`src/rtl/adc_capture_scheduler_pkg.sv`:
```
// Shared state encodings, command bytes and frame marker bytes for the ADC capture scheduler.
package adc_capture_scheduler_pkg;

    localparam logic [2:0] ST_IDLE  = 3'd0;
    localparam logic [2:0] ST_RST   = 3'd1;
    localparam logic [2:0] ST_CAL   = 3'd2;
    localparam logic [2:0] ST_SAMP  = 3'd3;
    localparam logic [2:0] ST_DRAIN = 3'd4;

    typedef enum logic [2:0] {
        S_IDLE  = ST_IDLE,
        S_RST   = ST_RST,
        S_CAL   = ST_CAL,
        S_SAMP  = ST_SAMP,
        S_DRAIN = ST_DRAIN
    } state_t;

    localparam logic [7:0] CMD_START = 8'h53;
    localparam logic [7:0] CMD_ABORT = 8'h52;
    localparam logic [7:0] HDR_BYTE  = 8'hA5;
    localparam logic [7:0] TRL_BYTE  = 8'h5A;

    // Idle cycles the sender inserts after each write strobe before looking at uart_rdy.
    localparam int GUARD_CYC = 2;

    function automatic logic [7:0] trailer_byte(input logic ovf);
        return TRL_BYTE | {7'd0, ovf};
    endfunction

endpackage

```
`src/rtl/adc_capture_scheduler_if.sv`:
```
// UART and ADC pin bundle for the capture scheduler; master is the scheduler side.
interface adc_capture_scheduler_if #(
    parameter int NUM_bit = 6
) ();
    logic [7:0]         uart_rdata;
    logic               uart_vld;
    logic               uart_rdy;
    logic               uart_wreq;
    logic [7:0]         uart_wdata;
    logic               adc_ack;
    logic [NUM_bit-1:0] adc_dout;
    logic               adc_rstn;
    logic               adc_calib_ena;
    logic               adc_ena;
    logic               busy;
    logic               overflow;
    logic [2:0]         state_dbg;

    modport master (
        input  uart_rdata, uart_vld, uart_rdy, adc_ack, adc_dout,
        output uart_wreq, uart_wdata, adc_rstn, adc_calib_ena, adc_ena,
               busy, overflow, state_dbg
    );

    modport slave (
        output uart_rdata, uart_vld, uart_rdy, adc_ack, adc_dout,
        input  uart_wreq, uart_wdata, adc_rstn, adc_calib_ena, adc_ena,
               busy, overflow, state_dbg
    );
endinterface

```
`src/rtl/adc_capture_scheduler_sync_fifo.sv`:
```
// Single-clock FIFO with registered read data and a synchronous flush that overrides push/pop.
module sync_fifo #(
    parameter int WIDTH = 8,
    parameter int DEPTH = 64
) (
    input  logic             clk,
    input  logic             rst,
    input  logic             flush,
    input  logic             push,
    input  logic [WIDTH-1:0] wdata,
    input  logic             pop,
    output logic [WIDTH-1:0] rdata,
    output logic             full,
    output logic             empty
);
    localparam int AW = (DEPTH > 1) ? $clog2(DEPTH) : 1;

    logic [WIDTH-1:0] mem [DEPTH];
    logic [AW-1:0]    wr_ptr;
    logic [AW-1:0]    rd_ptr;
    logic [AW:0]      count;
    logic             do_push;
    logic             do_pop;

    assign full    = (count == (AW+1)'(DEPTH));
    assign empty   = (count == '0);
    assign do_push = push && !full && !flush;
    assign do_pop  = pop && !empty && !flush;

    always_ff @(posedge clk or posedge rst) begin
        if (rst) begin
            wr_ptr <= '0;
            rd_ptr <= '0;
            count  <= '0;
        end else if (flush) begin
            wr_ptr <= '0;
            rd_ptr <= '0;
            count  <= '0;
        end else begin
            if (do_push) wr_ptr <= wr_ptr + 1'b1;
            if (do_pop)  rd_ptr <= rd_ptr + 1'b1;
            case ({do_push, do_pop})
                2'b10:   count <= count + 1'b1;
                2'b01:   count <= count - 1'b1;
                default: ;
            endcase
        end
    end

    always_ff @(posedge clk) begin
        if (do_push) mem[wr_ptr] <= wdata;
    end

    // Read data resets to zero because it drives uart_wdata directly.
    always_ff @(posedge clk or posedge rst) begin
        if (rst)         rdata <= '0;
        else if (do_pop) rdata <= mem[rd_ptr];
    end
endmodule

```
`src/rtl/adc_capture_scheduler.sv`:
```
// ADC run sequencer (reset, calibrate, sample, drain) with FIFO-buffered UART streaming.
// Optional frame markers (header/trailer bytes) are built when GIRAFFE_FRAME_MARKER_EN is defined.
module adc_capture_scheduler
    import adc_capture_scheduler_pkg::*;
#(
    parameter int NUM_bit         = 6,
    parameter int NUM_Sampled     = 102400,
    parameter int NUM_Calibration = 1000,
    parameter int RST_CYC         = 16,
    parameter int FIFO_DEPTH      = 64
) (
    input logic                     clk,
    input logic                     rst,
    adc_capture_scheduler_if.master bus
);
    localparam int RST_W = $clog2(RST_CYC + 1);
    localparam int CAL_W = $clog2(NUM_Calibration + 1);
    localparam int SMP_W = $clog2(NUM_Sampled + 1);
    localparam int GRD_W = $clog2(GUARD_CYC + 2);

    state_t             state;
    state_t             state_nx;
    logic [RST_W-1:0]   rst_cnt;
    logic [CAL_W-1:0]   cal_cnt;
    logic [SMP_W-1:0]   smp_cnt;
    logic [GRD_W-1:0]   guard;
    logic [NUM_bit-1:0] dout;
    logic               start_cmd, abort_cmd;
    logic               rst_last, cal_last, smp_last;
    logic               samp_ack, fifo_push, drain_done;
    logic               fifo_full, fifo_empty;
    logic [7:0]         fifo_rdata;
    logic               can_send, pop, mark_go, tx_go;
    logic               adc_rstn_q, calib_q, ena_q, wreq_q, ovf_q;

    assign dout      = bus.adc_dout;
    assign abort_cmd = bus.uart_vld && (bus.uart_rdata == CMD_ABORT);
    assign start_cmd = bus.uart_vld && (bus.uart_rdata == CMD_START) && (state == S_IDLE);
    assign rst_last  = (rst_cnt == RST_W'(RST_CYC - 1));
    assign cal_last  = bus.adc_ack && (cal_cnt == CAL_W'(NUM_Calibration - 1));
    assign smp_last  = bus.adc_ack && (smp_cnt == SMP_W'(NUM_Sampled - 1));
    assign samp_ack  = (state == S_SAMP) && bus.adc_ack && !abort_cmd;
    assign fifo_push = samp_ack && !fifo_full;
    assign can_send  = bus.uart_rdy && (guard == '0) && !abort_cmd;
    assign tx_go     = pop || mark_go;

    always_ff @(posedge clk or posedge rst) begin
        if (rst) state <= S_IDLE;
        else     state <= state_nx;
    end

    always_comb begin
        state_nx = state;
        if (abort_cmd) begin
            state_nx = S_IDLE;
        end else begin
            case (state)
                S_IDLE:  if (start_cmd)  state_nx = S_RST;
                S_RST:   if (rst_last)   state_nx = S_CAL;
                S_CAL:   if (cal_last)   state_nx = S_SAMP;
                S_SAMP:  if (smp_last)   state_nx = S_DRAIN;
                S_DRAIN: if (drain_done) state_nx = S_IDLE;
                default:                 state_nx = S_IDLE;
            endcase
        end
    end

    // Run counters saturate at their terminal value; START rearms them.
    always_ff @(posedge clk or posedge rst) begin
        if (rst) begin
            rst_cnt <= '0;
            cal_cnt <= '0;
            smp_cnt <= '0;
        end else if (start_cmd) begin
            rst_cnt <= '0;
            cal_cnt <= '0;
            smp_cnt <= '0;
        end else if (!abort_cmd) begin
            if (state == S_RST && rst_cnt != RST_W'(RST_CYC))
                rst_cnt <= rst_cnt + 1'b1;
            if (state == S_CAL && bus.adc_ack && cal_cnt != CAL_W'(NUM_Calibration))
                cal_cnt <= cal_cnt + 1'b1;
            if (state == S_SAMP && bus.adc_ack && smp_cnt != SMP_W'(NUM_Sampled))
                smp_cnt <= smp_cnt + 1'b1;
        end
    end

    // ADC pins are registered from the next state so they change with the state itself.
    always_ff @(posedge clk or posedge rst) begin
        if (rst) begin
            adc_rstn_q <= 1'b0;
            calib_q    <= 1'b0;
            ena_q      <= 1'b0;
            wreq_q     <= 1'b0;
            guard      <= '0;
            ovf_q      <= 1'b0;
        end else begin
            adc_rstn_q <= (state_nx != S_RST);
            calib_q    <= (state_nx == S_CAL);
            ena_q      <= (state_nx == S_SAMP);
            wreq_q     <= tx_go;
            if (tx_go)              guard <= GRD_W'(GUARD_CYC + 1);
            else if (guard != '0)   guard <= guard - 1'b1;
            if (start_cmd)                  ovf_q <= 1'b0;
            else if (samp_ack && fifo_full) ovf_q <= 1'b1;
        end
    end

`ifdef GIRAFFE_FRAME_MARKER_EN
    logic       hdr_pend, trl_sent, mark_sel;
    logic [7:0] mark_q;
    logic       trl_want;

    assign trl_want   = (state == S_DRAIN) && fifo_empty && !trl_sent;
    assign mark_go    = can_send && (hdr_pend || trl_want);
    assign pop        = can_send && !fifo_empty && !mark_go;
    assign drain_done = trl_sent && bus.uart_rdy;

    // Header is queued on SAMP entry; trailer only once the FIFO has fully drained.
    always_ff @(posedge clk or posedge rst) begin
        if (rst) begin
            hdr_pend <= 1'b0;
            trl_sent <= 1'b0;
            mark_sel <= 1'b0;
            mark_q   <= 8'd0;
        end else begin
            if (start_cmd) trl_sent <= 1'b0;
            if (abort_cmd) begin
                hdr_pend <= 1'b0;
            end else if (state == S_CAL && state_nx == S_SAMP) begin
                hdr_pend <= 1'b1;
            end else if (mark_go) begin
                if (hdr_pend) hdr_pend <= 1'b0;
                else          trl_sent <= 1'b1;
            end
            if (tx_go)   mark_sel <= mark_go;
            if (mark_go) mark_q   <= hdr_pend ? HDR_BYTE : trailer_byte(ovf_q);
        end
    end

    assign bus.uart_wdata = mark_sel ? mark_q : fifo_rdata;
`else
    assign mark_go        = 1'b0;
    assign pop            = can_send && !fifo_empty;
    assign drain_done     = fifo_empty && bus.uart_rdy;
    assign bus.uart_wdata = fifo_rdata;
`endif

    sync_fifo #(
        .WIDTH (8),
        .DEPTH (FIFO_DEPTH)
    ) u_fifo (
        .clk   (clk),
        .rst   (rst),
        .flush (abort_cmd),
        .push  (fifo_push),
        .wdata (8'(dout)),
        .pop   (pop),
        .rdata (fifo_rdata),
        .full  (fifo_full),
        .empty (fifo_empty)
    );

    assign bus.uart_wreq     = wreq_q;
    assign bus.adc_rstn      = adc_rstn_q;
    assign bus.adc_calib_ena = calib_q;
    assign bus.adc_ena       = ena_q;
    assign bus.busy          = (state != S_IDLE);
    assign bus.overflow      = ovf_q;
    assign bus.state_dbg     = state;
endmodule

```
`src/flat_wrapper.sv`:
```
// flat-port wrapper written by rule: the top's interface ports become plain ports
module adc_capture_scheduler_flat import adc_capture_scheduler_pkg::*;
#(
    parameter int NUM_bit         = 6,
    parameter int NUM_Sampled     = 102400,
    parameter int NUM_Calibration = 1000,
    parameter int RST_CYC         = 16,
    parameter int FIFO_DEPTH      = 64
)
  (clk, rst, bus_uart_rdata, bus_uart_vld, bus_uart_rdy, bus_adc_ack, bus_adc_dout, bus_uart_wreq, bus_uart_wdata, bus_adc_rstn, bus_adc_calib_ena, bus_adc_ena, bus_busy, bus_overflow, bus_state_dbg);
  adc_capture_scheduler_if #(.NUM_bit(NUM_bit)) bus_i ();
  input logic clk;
  input logic rst;
  input wire logic [$bits(bus_i.uart_rdata)-1:0] bus_uart_rdata;
  input wire logic [$bits(bus_i.uart_vld)-1:0] bus_uart_vld;
  input wire logic [$bits(bus_i.uart_rdy)-1:0] bus_uart_rdy;
  input wire logic [$bits(bus_i.adc_ack)-1:0] bus_adc_ack;
  input wire logic [$bits(bus_i.adc_dout)-1:0] bus_adc_dout;
  output wire logic [$bits(bus_i.uart_wreq)-1:0] bus_uart_wreq;
  output wire logic [$bits(bus_i.uart_wdata)-1:0] bus_uart_wdata;
  output wire logic [$bits(bus_i.adc_rstn)-1:0] bus_adc_rstn;
  output wire logic [$bits(bus_i.adc_calib_ena)-1:0] bus_adc_calib_ena;
  output wire logic [$bits(bus_i.adc_ena)-1:0] bus_adc_ena;
  output wire logic [$bits(bus_i.busy)-1:0] bus_busy;
  output wire logic [$bits(bus_i.overflow)-1:0] bus_overflow;
  output wire logic [$bits(bus_i.state_dbg)-1:0] bus_state_dbg;
  assign bus_i.uart_rdata = bus_uart_rdata;
  assign bus_i.uart_vld = bus_uart_vld;
  assign bus_i.uart_rdy = bus_uart_rdy;
  assign bus_i.adc_ack = bus_adc_ack;
  assign bus_i.adc_dout = bus_adc_dout;
  assign bus_uart_wreq = bus_i.uart_wreq;
  assign bus_uart_wdata = bus_i.uart_wdata;
  assign bus_adc_rstn = bus_i.adc_rstn;
  assign bus_adc_calib_ena = bus_i.adc_calib_ena;
  assign bus_adc_ena = bus_i.adc_ena;
  assign bus_busy = bus_i.busy;
  assign bus_overflow = bus_i.overflow;
  assign bus_state_dbg = bus_i.state_dbg;
  adc_capture_scheduler #(.NUM_bit(NUM_bit), .NUM_Sampled(NUM_Sampled), .NUM_Calibration(NUM_Calibration), .RST_CYC(RST_CYC), .FIFO_DEPTH(FIFO_DEPTH)) u_core (.clk(clk), .rst(rst), .bus(bus_i));
endmodule
```
`config.mk`:
```
export PLATFORM = ihp-sg13g2
export DESIGN_NAME = adc_capture_scheduler_flat
export DESIGN_NICKNAME = d
export VERILOG_FILES = /design/src/rtl/adc_capture_scheduler_pkg.sv /design/src/rtl/adc_capture_scheduler_if.sv /design/src/rtl/adc_capture_scheduler_sync_fifo.sv /design/src/rtl/adc_capture_scheduler.sv /design/src/flat_wrapper.sv
export SDC_FILE = /design/constraint.sdc
export NUM_CORES = 1
export LEC_CHECK = 0
export ABC_AREA = 0
export BUFFER_PORTS_ARGS = -buffer_cell sg13g2_buf_2
export CORE_AREA = 25 25 316 319
export DETAILED_ROUTE_END_ITERATION = 8
export DIE_AREA = 0 0 341 344
export PLACE_DENSITY = 0.91
export SKIP_CTS_REPAIR_TIMING = 1
export SYNTH_ARGS = -nofsm -noshare
export SYNTH_HDL_FRONTEND = slang
export SYNTH_HIERARCHICAL = 1
export SYNTH_SLANG_ARGS = --single-unit
```
`constraint.sdc`:
```
create_clock -name clk -period 3.1 [get_ports clk]
set_clock_uncertainty 0.05 [all_clocks]
set_input_delay 0.31 -clock clk [delete_from_list [all_inputs] [get_ports clk]]
set_output_delay 0.31 -clock clk [all_outputs]
set_load 0.01 [all_outputs]
```
`ihp-sg13g2_excerpts/config.mk`:
```
# From ihp-sg13g2/config.mk (excerpt)
# The design's config.mk overrides what is set with ?=.
export DONT_USE_CELLS += \
sg13g2_lgcp_1 \
sg13g2_sighold \
sg13g2_slgcp_1 \
sg13g2_dfrbp_2
export MIN_ROUTING_LAYER    ?= Metal2
export MAX_ROUTING_LAYER    ?= Metal5
```
`ihp-sg13g2_excerpts/tech.lef`:
```
# From ihp-sg13g2/lef/sg13g2_tech.lef (excerpt)
LAYER Metal1
  TYPE ROUTING ;
  DIRECTION HORIZONTAL ;
  PITCH 0.42 ;
  WIDTH 0.16 ;
END Metal1
LAYER Metal2
  TYPE ROUTING ;
  DIRECTION VERTICAL ;
  PITCH 0.48 ;
  WIDTH 0.20 ;
END Metal2
LAYER Metal3
  TYPE ROUTING ;
  DIRECTION HORIZONTAL ;
  PITCH 0.42 ;
  WIDTH 0.20 ;
END Metal3
LAYER Metal4
  TYPE ROUTING ;
  DIRECTION VERTICAL ;
  PITCH 0.48 ;
  WIDTH 0.20 ;
END Metal4
LAYER Metal5
  TYPE ROUTING ;
  DIRECTION HORIZONTAL ;
  PITCH 0.42 ;
  WIDTH 0.20 ;
END Metal5
# From ihp-sg13g2/lef/sg13g2_stdcell.lef (excerpt)
SITE CoreSite
  CLASS CORE ;
  SIZE 0.48 BY 3.78 ;
END CoreSite
```
`ihp-sg13g2_excerpts/setRC.tcl`:
```
# From ihp-sg13g2/setRC.tcl (excerpt)
# kohm/um and pF/um, for estimates until the routed wires are extracted.
set_layer_rc -layer Metal2 -resistance 2.53519E-03 -capacitance 1.69121E-04
set_layer_rc -layer Metal3 -resistance 1.54329E-03 -capacitance 1.82832E-04
set_layer_rc -layer Metal4 -resistance 6.31424E-04 -capacitance 1.66454E-04
set_layer_rc -layer Metal5 -resistance 6.84051E-04 -capacitance 8.57431E-05
set_wire_rc -signal -resistance 2.07259E-03 -capacitance 1.73072E-04
set_wire_rc -clock -resistance 2.48603E-03 -capacitance 1.44812E-04
```
`ihp-sg13g2_excerpts/cells.lib`:
```
/* Excerpt of the cell library that the flow read, with its values unchanged. It holds, for a
   selection of cell families, the type with the most instances after synthesis of the first run. It
   also covers part of the worst setup path after synthesis of the first run. Some of that path's
   arcs have their delay table, with only the index points near the path's slews and loads. Where
   several tables fit an arc's edges, the slowest sets its delay; tables that set no delay on this
   path are left out. Other cells, attributes and tables are omitted. */
/* ihp-sg13g2/lib/sg13g2_stdcell_typ_1p20V_25C.lib */
library (sg13g2_stdcell_typ_1p20V_25C) {
  delay_model : table_lookup;
  capacitive_load_unit (1,pf);
  leakage_power_unit : "1pW";
  time_unit : "1ns";
  voltage_unit : "1V";
  input_threshold_pct_fall : 50;
  input_threshold_pct_rise : 50;
  nom_temperature : 25;
  nom_voltage : 1.2;
  output_threshold_pct_fall : 50;
  output_threshold_pct_rise : 50;
  slew_lower_threshold_pct_fall : 20;
  slew_lower_threshold_pct_rise : 20;
  slew_upper_threshold_pct_fall : 80;
  slew_upper_threshold_pct_rise : 80;
  operating_conditions (sg13g2_stdcell_typ_1p20V_25C) {
    process : 1;
    temperature : 25;
    voltage : 1.2;
  }
  lu_table_template (TIMING_DELAY_7x7ds1) {
    variable_1 : input_net_transition;
    variable_2 : total_output_net_capacitance;
  }
  cell (sg13g2_a21o_1) {
    area : 12.7008;
    pin (X) {
      direction : "output";
      function : "((A1*A2)+B1)";
      timing () {
        related_pin : "A2";
        timing_sense : positive_unate;
        timing_type : combinational;
        when : "!B1";
        cell_fall (TIMING_DELAY_7x7ds1) {
          index_1 ("0.0186, 0.0966, 0.174");
          index_2 ("0.001, 0.0234, 0.039");
          values ( \
            "0.100553, 0.165033, 0.201213", \
            "0.131804, 0.196942, 0.23306", \
            "0.153553, 0.220067, 0.256482" \
          );
        }
      }
    }
    pin (A1) {
      direction : "input";
      capacitance : 0.00271758;
      rise_capacitance : 0.00270998;
      fall_capacitance : 0.00272519;
    }
    pin (A2) {
      direction : "input";
      capacitance : 0.00280734;
      rise_capacitance : 0.00285139;
      fall_capacitance : 0.00276328;
    }
    pin (B1) {
      direction : "input";
      capacitance : 0.00263163;
      rise_capacitance : 0.00269596;
      fall_capacitance : 0.00256731;
    }
  }
  cell (sg13g2_and4_1) {
    area : 14.5152;
    pin (X) {
      direction : "output";
      function : "(A*B*C*D)";
      timing () {
        related_pin : "D";
        timing_sense : positive_unate;
        timing_type : combinational;
        cell_fall (TIMING_DELAY_7x7ds1) {
          index_1 ("0.0186, 0.0966");
          index_2 ("0.001, 0.0234");
          values ( \
            "0.0755129, 0.13527", \
            "0.115428, 0.175677" \
          );
        }
      }
    }
    pin (A) {
      direction : "input";
      capacitance : 0.00236977;
      rise_capacitance : 0.0023564;
      fall_capacitance : 0.00238314;
    }
    pin (B) {
      direction : "input";
      capacitance : 0.00249579;
      rise_capacitance : 0.00253026;
      fall_capacitance : 0.00246131;
    }
    pin (C) {
      direction : "input";
      capacitance : 0.00249119;
      rise_capacitance : 0.00253497;
      fall_capacitance : 0.00244741;
    }
    pin (D) {
      direction : "input";
      capacitance : 0.00249915;
      rise_capacitance : 0.00255237;
      fall_capacitance : 0.00244592;
    }
  }
  cell (sg13g2_buf_1) {
    area : 7.2576;
    cell_leakage_power : 110.317;
    pin (X) {
      direction : "output";
      function : "A";
      timing () {
        related_pin : "A";
        timing_sense : positive_unate;
        timing_type : combinational;
        cell_fall (TIMING_DELAY_7x7ds1) {
          index_1 ("0.0186, 0.0966");
          index_2 ("0.001, 0.0234, 0.039");
          values ( \
            "0.0526983, 0.107891, 0.142774", \
            "0.0854813, 0.142136, 0.177085" \
          );
        }
      }
    }
    pin (A) {
      direction : "input";
      capacitance : 0.00226339;
      rise_capacitance : 0.00229273;
      fall_capacitance : 0.00223405;
    }
  }
  cell (sg13g2_dfrbpq_1) {
    area : 48.9888;
    cell_leakage_power : 510.516;
    pin (Q) {
      direction : "output";
      function : "IQ";
    }
    pin (CLK) {
      direction : "input";
      capacitance : 0.00276968;
      rise_capacitance : 0.00296935;
      fall_capacitance : 0.00253673;
    }
    pin (D) {
      direction : "input";
      capacitance : 0.00141962;
      rise_capacitance : 0.00140953;
      fall_capacitance : 0.00142972;
    }
    pin (RESET_B) {
      direction : "input";
      capacitance : 0.00508666;
      rise_capacitance : 0.00509659;
      fall_capacitance : 0.00507838;
    }
    ff (IQ,IQN) {
      clear : "RESET_B'";
      clocked_on : "CLK";
      next_state : "D";
    }
  }
  cell (sg13g2_inv_2) {
    area : 7.2576;
    pin (Y) {
      direction : "output";
      function : "!(A)";
      timing () {
        related_pin : "A";
        timing_sense : negative_unate;
        timing_type : combinational;
        cell_fall (TIMING_DELAY_7x7ds1) {
          index_1 ("0.0186, 0.0966");
          index_2 ("0.001, 0.0468");
          values ( \
            "0.0173028, 0.0716669", \
            "0.0342181, 0.117249" \
          );
        }
      }
    }
    pin (A) {
      direction : "input";
      capacitance : 0.00567488;
      rise_capacitance : 0.0057764;
      fall_capacitance : 0.00557335;
    }
  }
  cell (sg13g2_mux2_1) {
    area : 18.144;
    cell_leakage_power : 246.339;
    pin (X) {
      direction : "output";
      function : "(!S*A0)+(S*A1)";
      timing () {
        related_pin : "S";
        timing_sense : negative_unate;
        timing_type : combinational;
        when : "(A0 * !A1)";
        cell_fall (TIMING_DELAY_7x7ds1) {
          index_1 ("0.0186, 0.0966");
          index_2 ("0.001, 0.0234");
          values ( \
            "0.138607, 0.204684", \
            "0.171992, 0.237997" \
          );
        }
      }
    }
    pin (A0) {
      direction : "input";
      capacitance : 0.00278055;
      rise_capacitance : 0.00282301;
      fall_capacitance : 0.00273808;
    }
    pin (A1) {
      direction : "input";
      capacitance : 0.00288461;
      rise_capacitance : 0.0029269;
      fall_capacitance : 0.00284232;
    }
    pin (S) {
      direction : "input";
      capacitance : 0.00505031;
      rise_capacitance : 0.00509659;
      fall_capacitance : 0.00500403;
    }
  }
  cell (sg13g2_nand3_1) {
    area : 9.072;
    pin (Y) {
      direction : "output";
      function : "!(A*B*C)";
      timing () {
        related_pin : "C";
        timing_sense : negative_unate;
        timing_type : combinational;
        cell_fall (TIMING_DELAY_7x7ds1) {
          index_1 ("0.0186, 0.0966");
          index_2 ("0.001, 0.0234, 0.039");
          values ( \
            "0.0571511, 0.192513, 0.285443", \
            "0.0828929, 0.223763, 0.317191" \
          );
        }
      }
    }
    pin (A) {
      direction : "input";
      capacitance : 0.00287977;
      rise_capacitance : 0.00291574;
      fall_capacitance : 0.0028438;
    }
    pin (B) {
      direction : "input";
      capacitance : 0.00300949;
      rise_capacitance : 0.00311491;
      fall_capacitance : 0.00290407;
    }
    pin (C) {
      direction : "input";
      capacitance : 0.00297917;
      rise_capacitance : 0.00310025;
      fall_capacitance : 0.00285809;
    }
  }
  cell (sg13g2_nor2_1) {
    area : 7.2576;
    pin (Y) {
      direction : "output";
      function : "!(A+B)";
      timing () {
        related_pin : "B";
        timing_sense : negative_unate;
        timing_type : combinational;
        cell_rise (TIMING_DELAY_7x7ds1) {
          index_1 ("0.0186, 0.0966");
          index_2 ("0.001, 0.0234");
          values ( \
            "0.0354437, 0.167884", \
            "0.0583183, 0.203188" \
          );
        }
      }
    }
    pin (A) {
      direction : "input";
      capacitance : 0.00304068;
      rise_capacitance : 0.00301218;
      fall_capacitance : 0.00306918;
    }
    pin (B) {
      direction : "input";
      capacitance : 0.00291906;
      rise_capacitance : 0.00299277;
      fall_capacitance : 0.00284534;
    }
  }
}
```
Cells and area after synthesis of the first run, for the excerpt's cell types
{ "synth_cells_by_type": {"columns": ["cell_type", "n", "total_area_um2"], "rows": [
  ["mux2_1", 586, 10632.4],
  ["dfrbpq_1", 581, 28462.5],
  ["buf_1", 86, 624.2],
  ["nor2_1", 82, 595.1],
  ["nand3_1", 41, 372.0],
  ["a21o_1", 6, 76.2],
  ["and4_1", 5, 72.6],
  ["inv_2", 3, 21.8],
  ["types not in the excerpt (34)", 714, 11204.6],
  ["total", 2104, 52061.2]
]} }

Worst setup path after synthesis of the first run, arc by arc
OpenSTA, ideal clock, no wires.
{ "synth_path_start": {"path_type": "input -> register", "input_arrival_ns": 0.3100} }
{ "synth_path_arcs": {"columns": ["cell_type", "pins", "edges", "in_slew_ns", "fanout", "output_load_pF", "arc_delay_ns", "out_arrival_ns"], "rows": [
  ["and2_1", "B->X", "fall->fall", 0.0000, 2, 0.0053, 0.0637, 0.3737],
  ["and4_1", "D->X", "fall->fall", 0.0274, 1, 0.0022, 0.0833, 0.4571],
  ["buf_1", "A->X", "fall->fall", 0.0223, 5, 0.0144, 0.0873, 0.5444],
  ["a21o_1", "A2->X", "fall->fall", 0.0535, 1, 0.0022, 0.1181, 0.6625],
  ["buf_1", "A->X", "fall->fall", 0.0267, 8, 0.0248, 0.1146, 0.7771],
  ["nor2_1", "B->Y", "fall->rise", 0.0841, 1, 0.0027, 0.0652, 0.8423],
  ["buf_2", "A->X", "rise->rise", 0.0538, 4, 0.0141, 0.0932, 0.9356],
  ["inv_2", "A->Y", "rise->fall", 0.0417, 6, 0.0174, 0.0449, 0.9804],
  ["nor2_1", "B->Y", "fall->rise", 0.0360, 2, 0.0057, 0.0689, 1.0494],
  ["and3_2", "C->X", "rise->rise", 0.0681, 1, 0.0087, 0.1591, 1.2084],
  ["buf_8", "A->X", "rise->rise", 0.0455, 4, 0.0152, 0.0745, 1.2830],
  ["nand3_1", "C->Y", "rise->fall", 0.0225, 1, 0.0084, 0.1034, 1.3863],
  ["buf_8", "A->X", "fall->fall", 0.0979, 8, 0.0460, 0.1168, 1.5031],
  ["nor2_2", "A->Y", "fall->rise", 0.0350, 1, 0.0087, 0.0678, 1.5709],
  ["buf_8", "A->X", "rise->rise", 0.0654, 8, 0.0408, 0.0943, 1.6652],
  ["mux2_1", "S->X", "rise->fall", 0.0355, 1, 0.0014, 0.1471, 1.8123]
]} }
{ "synth_path_end": {"arrival_time_ns": 1.8123, "required_time_ns": 2.9277, "slack_ns": 1.1154} }

==> metrics.md, run 1 <==
| Metric | Value |
|---|---|
| Status | complete, but fails checks |
| Violations in the final reports | max-fanout violations |
| Final hold violation count | 0 |
| Worst EP required | roughly 3.3 ns |
| Max Freq | 355.5 MHz |
| Vias | 18430 |
| WP data arrival | 2.96 ns |
| Mapped Area | 52060 um^2 |
| Worst-skew pair later-pin latency | 0.32 ns |
| Worst setup EP type | register |
| Die ar. | 117300 um^2 |
| Placed Cells | around 2600 |
| CTS buffer count | 90 |
| Final Max Tran Viols | 0 |
| CP max-delay cell | nand2_1 |
| Wire per inst | approximately 36 um |
| Die width | approximately 340 um |
| Routed wire length | 98.81 mm |
| Core ar. | between 80000 and 90000 um^2 |
| Vias in the first global route | between 15000 and 20000 |
| Cell depth of the worst flop-to-flop path | 11 |
| Worst-margin pin slew | 0.5055 ns |
| Slew headroom | 0.7984 |
| Final setup fails | 0 |
| Min-delay src | bus_adc_dout[5] |
| Worst hold path type | input pin to register |
| Finished Cell Area | 58820 um^2 |
| Antenna Violating Nets Remaining | 0 |
| Crit start category | register |
| Top delay family on crit path | simple AND/OR/NAND/NOR gates |
| Area of the multi-input gates | between 20000 and 25000 um^2 |
| Global-route wire length before repair | about 150 mm |
| Post-route DRC | 0 |
| Power density over cell area | around 370 nW/um^2 |
| Clock Path Buffers | 3 |
| Clk root buf | buf_16 |
| Crit path time final | 2.813 ns |
| Dpl hpwl | 68.87 mm |
| GPL Wtd Cong | approximately 0.52 |
| Finished Layout Cells | 2719 |
| IO Pins | 36 |
| Top_reg_cell synth | dfrbpq_1 |
| DRT iter0 DRCs | ~1500 |
| Grt total ovfl | 0 |
| Worst Hold Depth | 2 |
| DR vias/cell | 6.778 |
| Seq. cell area | 28460 um^2 |
| I/O Buffers | 35 |
| WL Metal2 | 52.40 mm |
| Max-fanout violation count | 1 |
| Yosys warns | 5 |
| Cells after synthesis | 2104 |
| Worst setup path start | u_core/bus.state_dbg[0] |
| DR WL Metal3 | 40.89 mm |
| H-tree levels | 4 |
| Initial antenna violation count | 0 |
| Clock Sinks | between 500 and 600 |
| CTS tree | done |
| Dpl cell area | 54400 um^2 |
| WL Metal4 | 5.430 mm |
| Max_cap viols | 0 |
| Die height | between 300 and 400 um |
| Register bit total from synthesis | around 580 |
| Reg clk slew, reported paths | ~0.02 ns |
| Global Route Usage Sum | 0.1083 |
| CP bufs+invs | 2 |
| Area grow syn2layout | 12.99% |
| Tapcell count | 0 |
| Num rows | just under 80 |
| Fraction of layout cells with a size suffix above 1 | 0.06988 |
| Leakage power | between 2000 and 2500 nW |
| Post-synthesis sequential area ratio | 0.5467 |
| Fin crit share | 0.9073 |
| Reg-to-Reg Start | u_core/bus.state_dbg[0] |
| Largest stage delay, worst path | 0.38 ns |
| Starting density of the core | 0.6159 |
| Flop-to-flop setup slack | ~0.29 ns |
| CP Max Fanout | 8 |
| Worst vdd ir | 14750 uV |
| Unique masters post-synth | 42 |
| Syn avg cell area | 24.74 um^2 |
| RSZ-0062 raised after global routing | no |
| Critical path class | register to register |
| Setup TNS | 0 ns |
| ANT cells | 0 |
| Largest net degree at the start of global routing | 65 |
| Drt pass-1 iters | 5 |
| WHS Endpoint | u_core/u_fifo/mem[43][5] |
| Nets@finish | 2732 |
| R2r endpoint | u_core/u_fifo/mem[48][0] |
| Layout fillers | about 3300 |
| Worst-path cell chain | nor2b_1, nand3_1, a21o_1, nor2_1, inv_2, nor2_1, nand3b_1, nor3_1, buf_1, nand2_1, mux2_1 |
| Most used cell, CP | nor2_1 |
[kinds of logic (layout without fill, tap and decap cells)]
group	after synthesis	in the layout	share of synthesized area
AO/OA/AOI/OAI	126	126	0.02521
XOR/XNOR	16	16	0.004461
buffers and inverters	268	371	0.06507
flip-flops	581	581	0.5467
multiplexers	697	697	0.2855
other	2	514	0.0002788
AND/OR/NAND/NOR	414	414	0.07280
[layout by cell type, fill, tap and decap left out, types with 10 or more instances in the layout]
cell,Yosys,final
a221oi_1,17,17
dfrbpq_1,581,581
nand2_1,81,81
nor2_2,30,30
or2_1,10,10
tiehi,1,512
a21oi_1,37,37
and2_1,11,11
nor2_1,82,82
nor4_1,18,18
buf_2,46,44
nand4_1,26,26
inv_1,37,37
a22oi_1,31,31
nor3_1,38,38
mux4_1,111,111
nand2b_1,13,13
nor2b_1,21,21
mux2_1,586,586
o21ai_1,35,35
buf_1,86,188
xnor2_1,12,12
buf_16,1,97
nand3_1,41,41
[sequential cells by signal (all words and copies together), names as in the netlist]
name,count
u_core/u_fifo/mem,512
u_core/smp_cnt,17
u_core/cal_cnt,10
u_core/u_fifo/rdata,8
u_core/u_fifo/count,7
u_core/u_fifo/rd_ptr,6
u_core/u_fifo/wr_ptr,6
u_core/rst_cnt,5
u_core/bus.state_dbg,3
u_core/guard,2
u_core/bus.adc_calib_ena,1
u_core/bus.adc_ena,1
u_core/bus.adc_rstn,1
u_core/bus.overflow,1
u_core/bus.uart_wreq,1
[power by group]
part / total, mW / switching [mW] / internal [mW]
sequential: 11.0 / 0.276 / 10.7
combinational: 4.03 / 1.81 / 2.22
clock: 6.83 / 2.26 / 4.56
[metrics by stage]
step	hold slack, ns	power [mW]	worst slack (ns)	util
2_1_floorplan	0.1880	14.20	1.115	-
3_3_place_gp	0.1982	14.83	0.5246	0.6436
3_5_place_dp	0.2041	14.94	0.4596	0.6436
4_1_cts	0.1224	21.72	0.3628	0.6960
5_1_grt	0.1346	22.28	0.1708	0.6960
6_report	0.1681	21.82	0.2873	0.6960
[worst max path at each step]
stage                               end  slack (ns)  cells after the start
6_report       u_core/u_fifo/mem[48][0]        0.29                     11
5_1_grt        u_core/u_fifo/mem[48][2]        0.17                     11
3_3_place_gp    u_core/u_fifo/mem[1][4]        0.52                     12
4_1_cts         u_core/u_fifo/mem[1][4]        0.36                     11
2_1_floorplan  u_core/u_fifo/mem[21][0]        1.12                     16
3_5_place_dp   u_core/u_fifo/mem[48][0]        0.46                     12
[layer usage]
layer,global-route usage,part of all wire,vias up
Metal5,0,0.00087,-
Metal4,0.005849,0.055,15
Metal2,0.2833,0.53,8806
Metal3,0.1580,0.41,744
Metal1,-,-,8864
[synth_stat cells (all sizes together), types with 8 or more instances]
| master | instances | area [um^2] |
|---|---|---|
| inv | 40 | 223.2 |
| nor2 | 112 | 921.7 |
| mux2 | 586 | 10630 |
| a221oi | 17 | 246.8 |
| and2 | 11 | 99.79 |
| or4 | 8 | 117.9 |
| nand2b | 16 | 161.5 |
| dfrbpq | 581 | 28460 |
| mux4 | 111 | 4229 |
| a21oi | 37 | 335.7 |
| buf | 228 | 3164 |
| o21ai | 35 | 317.5 |
| a22oi | 31 | 336.3 |
| nand2 | 85 | 631.4 |
| or3 | 8 | 101.6 |
| nand3 | 41 | 372.0 |
| nand4 | 26 | 283.0 |
| nor2b | 23 | 215.9 |
| nor4 | 19 | 217.7 |
| xnor2 | 12 | 174.2 |
| or2 | 10 | 90.72 |
| nor3 | 40 | 377.4 |
[area by class of cell]
cell class | instances | share of cell area
clock buffers | 98 | 0.07520
inverters | 40 | 0.003794
multi-input cells | 1253 | 0.3434
flip-flops and latches | 581 | 0.4839
tie cells | 514 | 0.06342
repair buffers | 233 | 0.03038
Power figures use the tool's default switching activity.
==> inputs of run 2 (changes only) <==
==> constraint.sdc (replaced) <==
create_clock -name clk -period 3.1 [get_ports clk]
set_clock_uncertainty 0.05 [all_clocks]
set_input_delay 0 -clock clk [delete_from_list [all_inputs] [get_ports clk]]
set_output_delay 0 -clock clk [all_outputs]
set_load 0.01 [all_outputs]
==> run 2 against run 1 <==
Net effect: the flow still finishes with violations (max-fanout violations); via count increased by 0.89%; sequential cell count unchanged; clock power about the same; wire length increased by 0.67%; sequential power about the same; count of clock-buffer cells in the layout unchanged; maximum frequency decreased by 3.7%; critical path depth unchanged; sequential share of layout area decreased by 0.14 points; hold slack got worse by 0.12 ns; largest power group unchanged.
==> metrics.md, run 2 (synthesis results as in run 1) <==
| Metric | Value |
|---|---|
| Status | complete, but fails checks |
| Violations in the final reports | max-fanout violations |
| Worst hold path type | input pin to register |
| Die height | 344 um |
| GPL Wtd Cong | 0.5394 |
| Wire per inst | ~36 um |
| Max_cap viols | 0 |
| Min-delay src | bus_uart_rdata[2] |
| Final setup fails | 0 |
| Commonest cells after routing, fill and taps aside | mux2_1, dfrbpq_1, tiehi |
| Commonest non-fill, non-tap cell in the layout | mux2_1 |
| WL Metal4 | 5.906 mm |
| H-tree levels | 4 |
| Largest register FFs | 512 |
| Reg clk slew, reported paths | about 0.02 ns |
| RSZ-0062 raised after global routing | no |
| I/O Buffers | 35 |
| Drt pass-1 iters | 5 |
| Worst-margin pin slew | 0.5561 ns |
| Reg-to-Reg Start | u_core/bus.state_dbg[0] |
| Final Max Tran Viols | 0 |
| Final hold violation count | 0 |
| Fin util | 0.6979 |
| Worst Hold Depth | 5 |
| DR vias/cell | 6.811 |
| Crit path time final | 2.921 ns |
| WHS Endpoint | u_core/smp_cnt[0] |
| Post-route DRC | 0 |
| IO Pins | 36 |
| Vias | 18590 |
| Biggest regs | u_core/u_fifo/mem x512, u_core/smp_cnt x17, u_core/cal_cnt x10 |
| Sequential share of power | 0.503 |
| Dpl hpwl | 68.72 mm |
| DR WL Metal3 | approximately 40 mm |
| Largest net degree at the start of global routing | 65 |
| Fin crit share | 0.9424 |
| Die ar. | 117300 um^2 |
| WL Metal2 | 52.36 mm |
| DRT iter0 DRCs | 1232 |
| Tapcell count | 0 |
| Grt total ovfl | 0 |
| Worst-skew pair later-pin latency | about 0.33 ns |
| Area grow syn2layout | 13.31% |
| Die width | between 300 and 400 um |
| CTS buffer count | 90 |
| ANT cells | 0 |
| Nets@finish | 2743 |
| Core ar. | approximately 85000 um^2 |
| Antenna Violating Nets Remaining | 0 |
| NetSw | ~4.3 mW |
| Cell depth of the worst flop-to-flop path | 11 |
| Internal power | 17.47 mW |
| CP Max Fanout | 8 |
| CTS tree | done |
| Clock Path Buffers | 3 |
| Worst EP required | 3.25 ns |
| Combinational power share | 0.184 |
| Slew headroom | 0.7782 |
| Global-route wire length before repair | 149.1 mm |
| Power density over cell area | approximately 370 nW/um^2 |
| Worst setup EP type | register |
| Initial antenna violation count | 0 |
| WP data arrival | 3.07 ns |
| Num rows | 77 |
| Largest Register | u_core/u_fifo/mem |
| R2r endpoint | u_core/u_fifo/mem[9][2] |
| Clk pwr share | 0.313 |
| Worst vdd ir | approximately 7000 uV |
| Layout fillers | 3221 |
| Global Route Usage Sum | 0.1088 |
| Starting density of the core | 0.6159 |
| Switching Fraction | 0.1984 |
| Max Freq | 342.3 MHz |
| Setup TNS | 0 ns |
| Fraction of layout cells with a size suffix above 1 | 0.06960 |
| Clock Sinks | 581 |
| Routed wire length | 99.47 mm |
| Flop-to-flop setup slack | 0.18 ns |
| Max-fanout violation count | 1 |
| Clk root buf | buf_16 |
| Critical path class | register to register |
| Crit start category | register |
| Leakage power | 2059 nW |
| Vias in the first global route | around 19000 |
-- run 2: critical path, cell delays in order, from the launching register on --
cell	delay, ns
dfrbpq_1	0.24
nor2b_1	0.16
nand3_1	0.16
a21o_1	0.23
nor2_1	0.26
inv_2	0.15
nor2_1	0.17
nand3b_1	0.22
nor3_1	0.13
buf_1	0.29
nand2_1	0.50
mux2_1	0.23
-- run 2: through the flow --
step / area (um^2) / hold WS, ns / power [mW] / worst slack [ns] / cells
floorplan: 55780 / 0.1090 / 14.20 / 1.167 / 2616
global placement: 54390 / 0.1761 / 14.80 / 0.4803 / 2621
detailed placement: 54390 / 0.1837 / 14.91 / 0.3816 / 2621
CTS: 58810 / -0.1945 / 21.69 / 0.3172 / 2719
global route: 58990 / 0.02050 / 22.26 / 0.04868 / 2730
finish: 58990 / 0.04308 / 21.80 / 0.1785 / 2730
-- run 2: power groups by stage --
stage / combinational, mW / clock [mW] / sequential, mW
2_1_floorplan: 3.31 / 0 / 10.9
3_3_place_gp: 3.78 / 0 / 11.0
3_5_place_dp: 3.87 / 0 / 11.0
4_1_cts: 3.92 / 6.81 / 11.0
5_1_grt: 4.18 / 7.08 / 11.0
6_report: 4.01 / 6.81 / 11.0
-- run 2: final cells by class --
cell class                 count  area [um^2]  share of cell area
clock buffer                  98         4424             0.07499
inverter                      40        223.2            0.003783
multi-input combinational   1253        20200              0.3424
sequential                   581        28460              0.4825
tie                          514         3730             0.06324
timing repair buffer         244         1952             0.03310
-- run 2: routing by layer --
metal   vias to the layer above  part of all wire  GRT usage
Metal5                        -           0.00068          0
Metal4                        8             0.059   0.007956
Metal1                     8876                 -          -
Metal3                      754              0.41     0.1597
Metal2                     8955              0.53     0.2815
-- run 2: how the worst max path moves through the flow --
stage / cells past startpoint / to / start
4_1_cts: 11 / u_core/u_fifo/mem[9][2] / u_core/bus.state_dbg[0]
3_3_place_gp: 11 / u_core/u_fifo/mem[9][2] / u_core/bus.state_dbg[0]
6_report: 11 / u_core/u_fifo/mem[9][2] / u_core/bus.state_dbg[0]
2_1_floorplan: 15 / u_core/u_fifo/mem[21][0] / u_core/bus.state_dbg[0]
5_1_grt: 11 / u_core/u_fifo/mem[9][2] / u_core/bus.state_dbg[0]
3_5_place_dp: 11 / u_core/u_fifo/mem[9][4] / u_core/bus.state_dbg[0]
==> inputs of run 3 (changes only) <==
--- a/config.mk
+++ b/config.mk
@@ -7,10 +7,12 @@
 export LEC_CHECK = 0
 export ABC_AREA = 0
 export BUFFER_PORTS_ARGS = -buffer_cell sg13g2_buf_2
-export CORE_AREA = 25 25 316 319
+export CELL_PAD_IN_SITES_DETAIL_PLACEMENT = 0
+export CELL_PAD_IN_SITES_GLOBAL_PLACEMENT = 1
+export CORE_AREA = 25 25 321 324
 export DETAILED_ROUTE_END_ITERATION = 8
-export DIE_AREA = 0 0 341 344
-export PLACE_DENSITY = 0.91
+export DIE_AREA = 0 0 346 349
+export PLACE_DENSITY = 0.95
 export SKIP_CTS_REPAIR_TIMING = 1
 export SYNTH_ARGS = -nofsm -noshare
 export SYNTH_HDL_FRONTEND = slang
==> run 3 against run 2 <==
Net effect: hold slack improved by 0.11 ns; final area up 0.15%; sequential power about the same; first-iteration DRC count decreased by 13%; the run still ends with max-fanout violations unresolved; largest power group unchanged; die area grew 2.9%; combinational power decreased by 1%; wire length shrank 4.6%; critical path type unchanged; total power is 0.27% lower; non-clock buffer count up 14; maximum frequency grew 7.4%; cell count grew 0.51%; sequential share of layout area shrank 0.074 points.
==> metrics.md, run 3 (synthesis results as in run 1) <==
| Metric | Value |
|---|---|
| Largest net degree at the start of global routing | 65 |
| CTS buffer count | 90 |
| Slew headroom | 0.7461 |
| IO Pins | 36 |
| Starting density of the core | 0.5982 |
| Worst setup EP type | register |
| Final hold violation count | 0 |
| Clock Path Buffers | 3 |
| Largest register FFs | 512 |
| Drt pass-1 iters | 4 |
| Biggest regs | u_core/u_fifo/mem x512, u_core/smp_cnt x17, u_core/cal_cnt x10 |
| Clk root buf | buf_16 |
| Area grow syn2layout | 13.48% |
| ANT cells | 0 |
| H-tree levels | 4 |
| Worst Hold Depth | 6 |
| Leakage power | 2174 nW |
| WP data arrival | 2.87 ns |
| Largest Register | u_core/u_fifo/mem |
| Worst-margin pin slew | 0.6366 ns |
| I/O Buffers | 35 |
| Dpl hpwl | 68.77 mm |
| DR vias/cell | 6.536 |
| Worst-skew pair later-pin latency | 0.33 ns |
| Tapcell count | 0 |
| Max-fanout violation count | 1 |
| Routed wire length | 94.90 mm |
| Reg clk slew, reported paths | 0.02 ns |
| Finished Layout Cells | 2744 |
| Placed Cells | 2635 |
| Critical path class | register to register |
| Worst EP required | 3.25 ns |
| CTS tree | done |
| Fin util | 0.6788 |
| GPL Wtd Cong | 0.4814 |
| Switching Fraction | 0.1963 |
| Wire per inst | 34.58 um |
| Commonest cells after routing, fill and taps aside | mux2_1, dfrbpq_1, tiehi |
| Clock Sinks | 581 |
| Grt total ovfl | 0 |
| Vias | 17930 |
| Core ar. | around 87000 um^2 |
| Commonest non-fill, non-tap cell in the layout | mux2_1 |
| Dpl cell area | approximately 54000 um^2 |
| Layout fillers | approximately 3600 |
| Reg-to-Reg Start | u_core/bus.state_dbg[0] |
| Internal power | 17.47 mW |
| Clk pwr share | 0.314 |
| NetSw | 4.269 mW |
| Flop-to-flop setup slack | 0.38 ns |
| DRT iter0 DRCs | 1073 |
| WHS Endpoint | u_core/cal_cnt[4] |
| Fin crit share | 0.8775 |
| Combinational power share | 0.182 |
| CP Max Fanout | 8 |
| Die ar. | 120800 um^2 |
| Worst vdd ir | ~8100 uV |
| Max Freq | approximately 370 MHz |
| Nets@finish | 2757 |
| Min-delay src | bus_uart_rdata[3] |
| Num rows | 78 |
| Sequential share of power | 0.505 |
| Cell depth of the worst flop-to-flop path | 10 |
| Hold WS | 0.1520 ns |
| R2r endpoint | u_core/u_fifo/mem[47][0] |
| Power density over cell area | 368.0 nW/um^2 |
| Crit path time final | 2.720 ns |
| Global-route wire length before repair | 143.7 mm |
| RSZ-0062 raised after global routing | no |
| Vias in the first global route | 18860 |
| Status | complete, but fails checks |
| Die height | about 350 um |
| Post-route DRC | 0 |
| Global Route Usage Sum | 0.1008 |
| Finished Cell Area | 59080 um^2 |
| Final Max Tran Viols | 0 |
| Worst hold path type | input pin to register |
| Final setup fails | 0 |
| Max_cap viols | 0 |
| Antenna Violating Nets Remaining | 0 |
| Fraction of layout cells with a size suffix above 1 | 0.06706 |
| Violations in the final reports | max-fanout violations |
| Die width | 346 um |
| Initial antenna violation count | 0 |
| Setup TNS | 0 ns |
| Crit start category | register |
==> run 3: power by group through the flow <==
stage               sequential (mW)  clock, mW  combinational, mW
finish                         11.0       6.82               3.95
detailed placement             11.0          0               3.89
floorplan                      10.9          0               3.31
global placement               11.0          0               3.84
CTS                            11.0       6.83               3.91
global route                   11.0       7.08               4.17
==> run 3: final cells by class <==
cell class                 instances  area, um^2  area share
tie                              514        3730     0.06314
sequential                       581       28460      0.4818
timing repair buffer             258        2043     0.03458
multi-input combinational       1253       20200      0.3419
clock buffer                      98        4424     0.07487
inverter                          40       223.2    0.003777
==> run 3: metal layers <==
metal	wire [um]	up-vias	GRT usage
Metal5	113	-	0.0003077
Metal4	3480	11	0.003385
Metal3	40370	467	0.1541
Metal2	50930	8536	0.2560
Metal1	-	8920	-
==> run 3: how the worst max path moves through the flow <==
stage,start,to,slack [ns],cells past startpoint
6_report,u_core/bus.state_dbg[0],u_core/u_fifo/mem[47][0],0.38,10
5_1_grt,u_core/bus.state_dbg[0],u_core/u_fifo/mem[47][0],0.17,10
4_1_cts,u_core/bus.state_dbg[0],u_core/u_fifo/mem[47][4],0.39,10
3_5_place_dp,u_core/bus.state_dbg[0],u_core/u_fifo/mem[53][7],0.48,11
3_3_place_gp,u_core/bus.state_dbg[0],u_core/u_fifo/mem[37][6],0.53,11
2_1_floorplan,u_core/bus.state_dbg[0],u_core/u_fifo/mem[21][0],1.17,15
==> run 3: per-stage QoR <==
stage | power [mW] | setup slack [ns]
after floorplan | 14.20 | 1.167
after global placement | 14.86 | 0.5255
after global routing | 22.25 | 0.1660
final | 21.74 | 0.3796
after detailed placement | 14.93 | 0.4781
after CTS | 21.70 | 0.3929
==> run 3: worst max-delay path, cell delays in order, from the launching register on <==
cell	delay (ns)
dfrbpq_1	0.24
nor2b_1	0.16
nand3_1	0.15
a21o_1	0.24
nor2_1	0.24
inv_2	0.11
nor2_1	0.13
and3_2	0.20
nand2_2	0.22
nor2_1	0.57
mux2_1	0.29
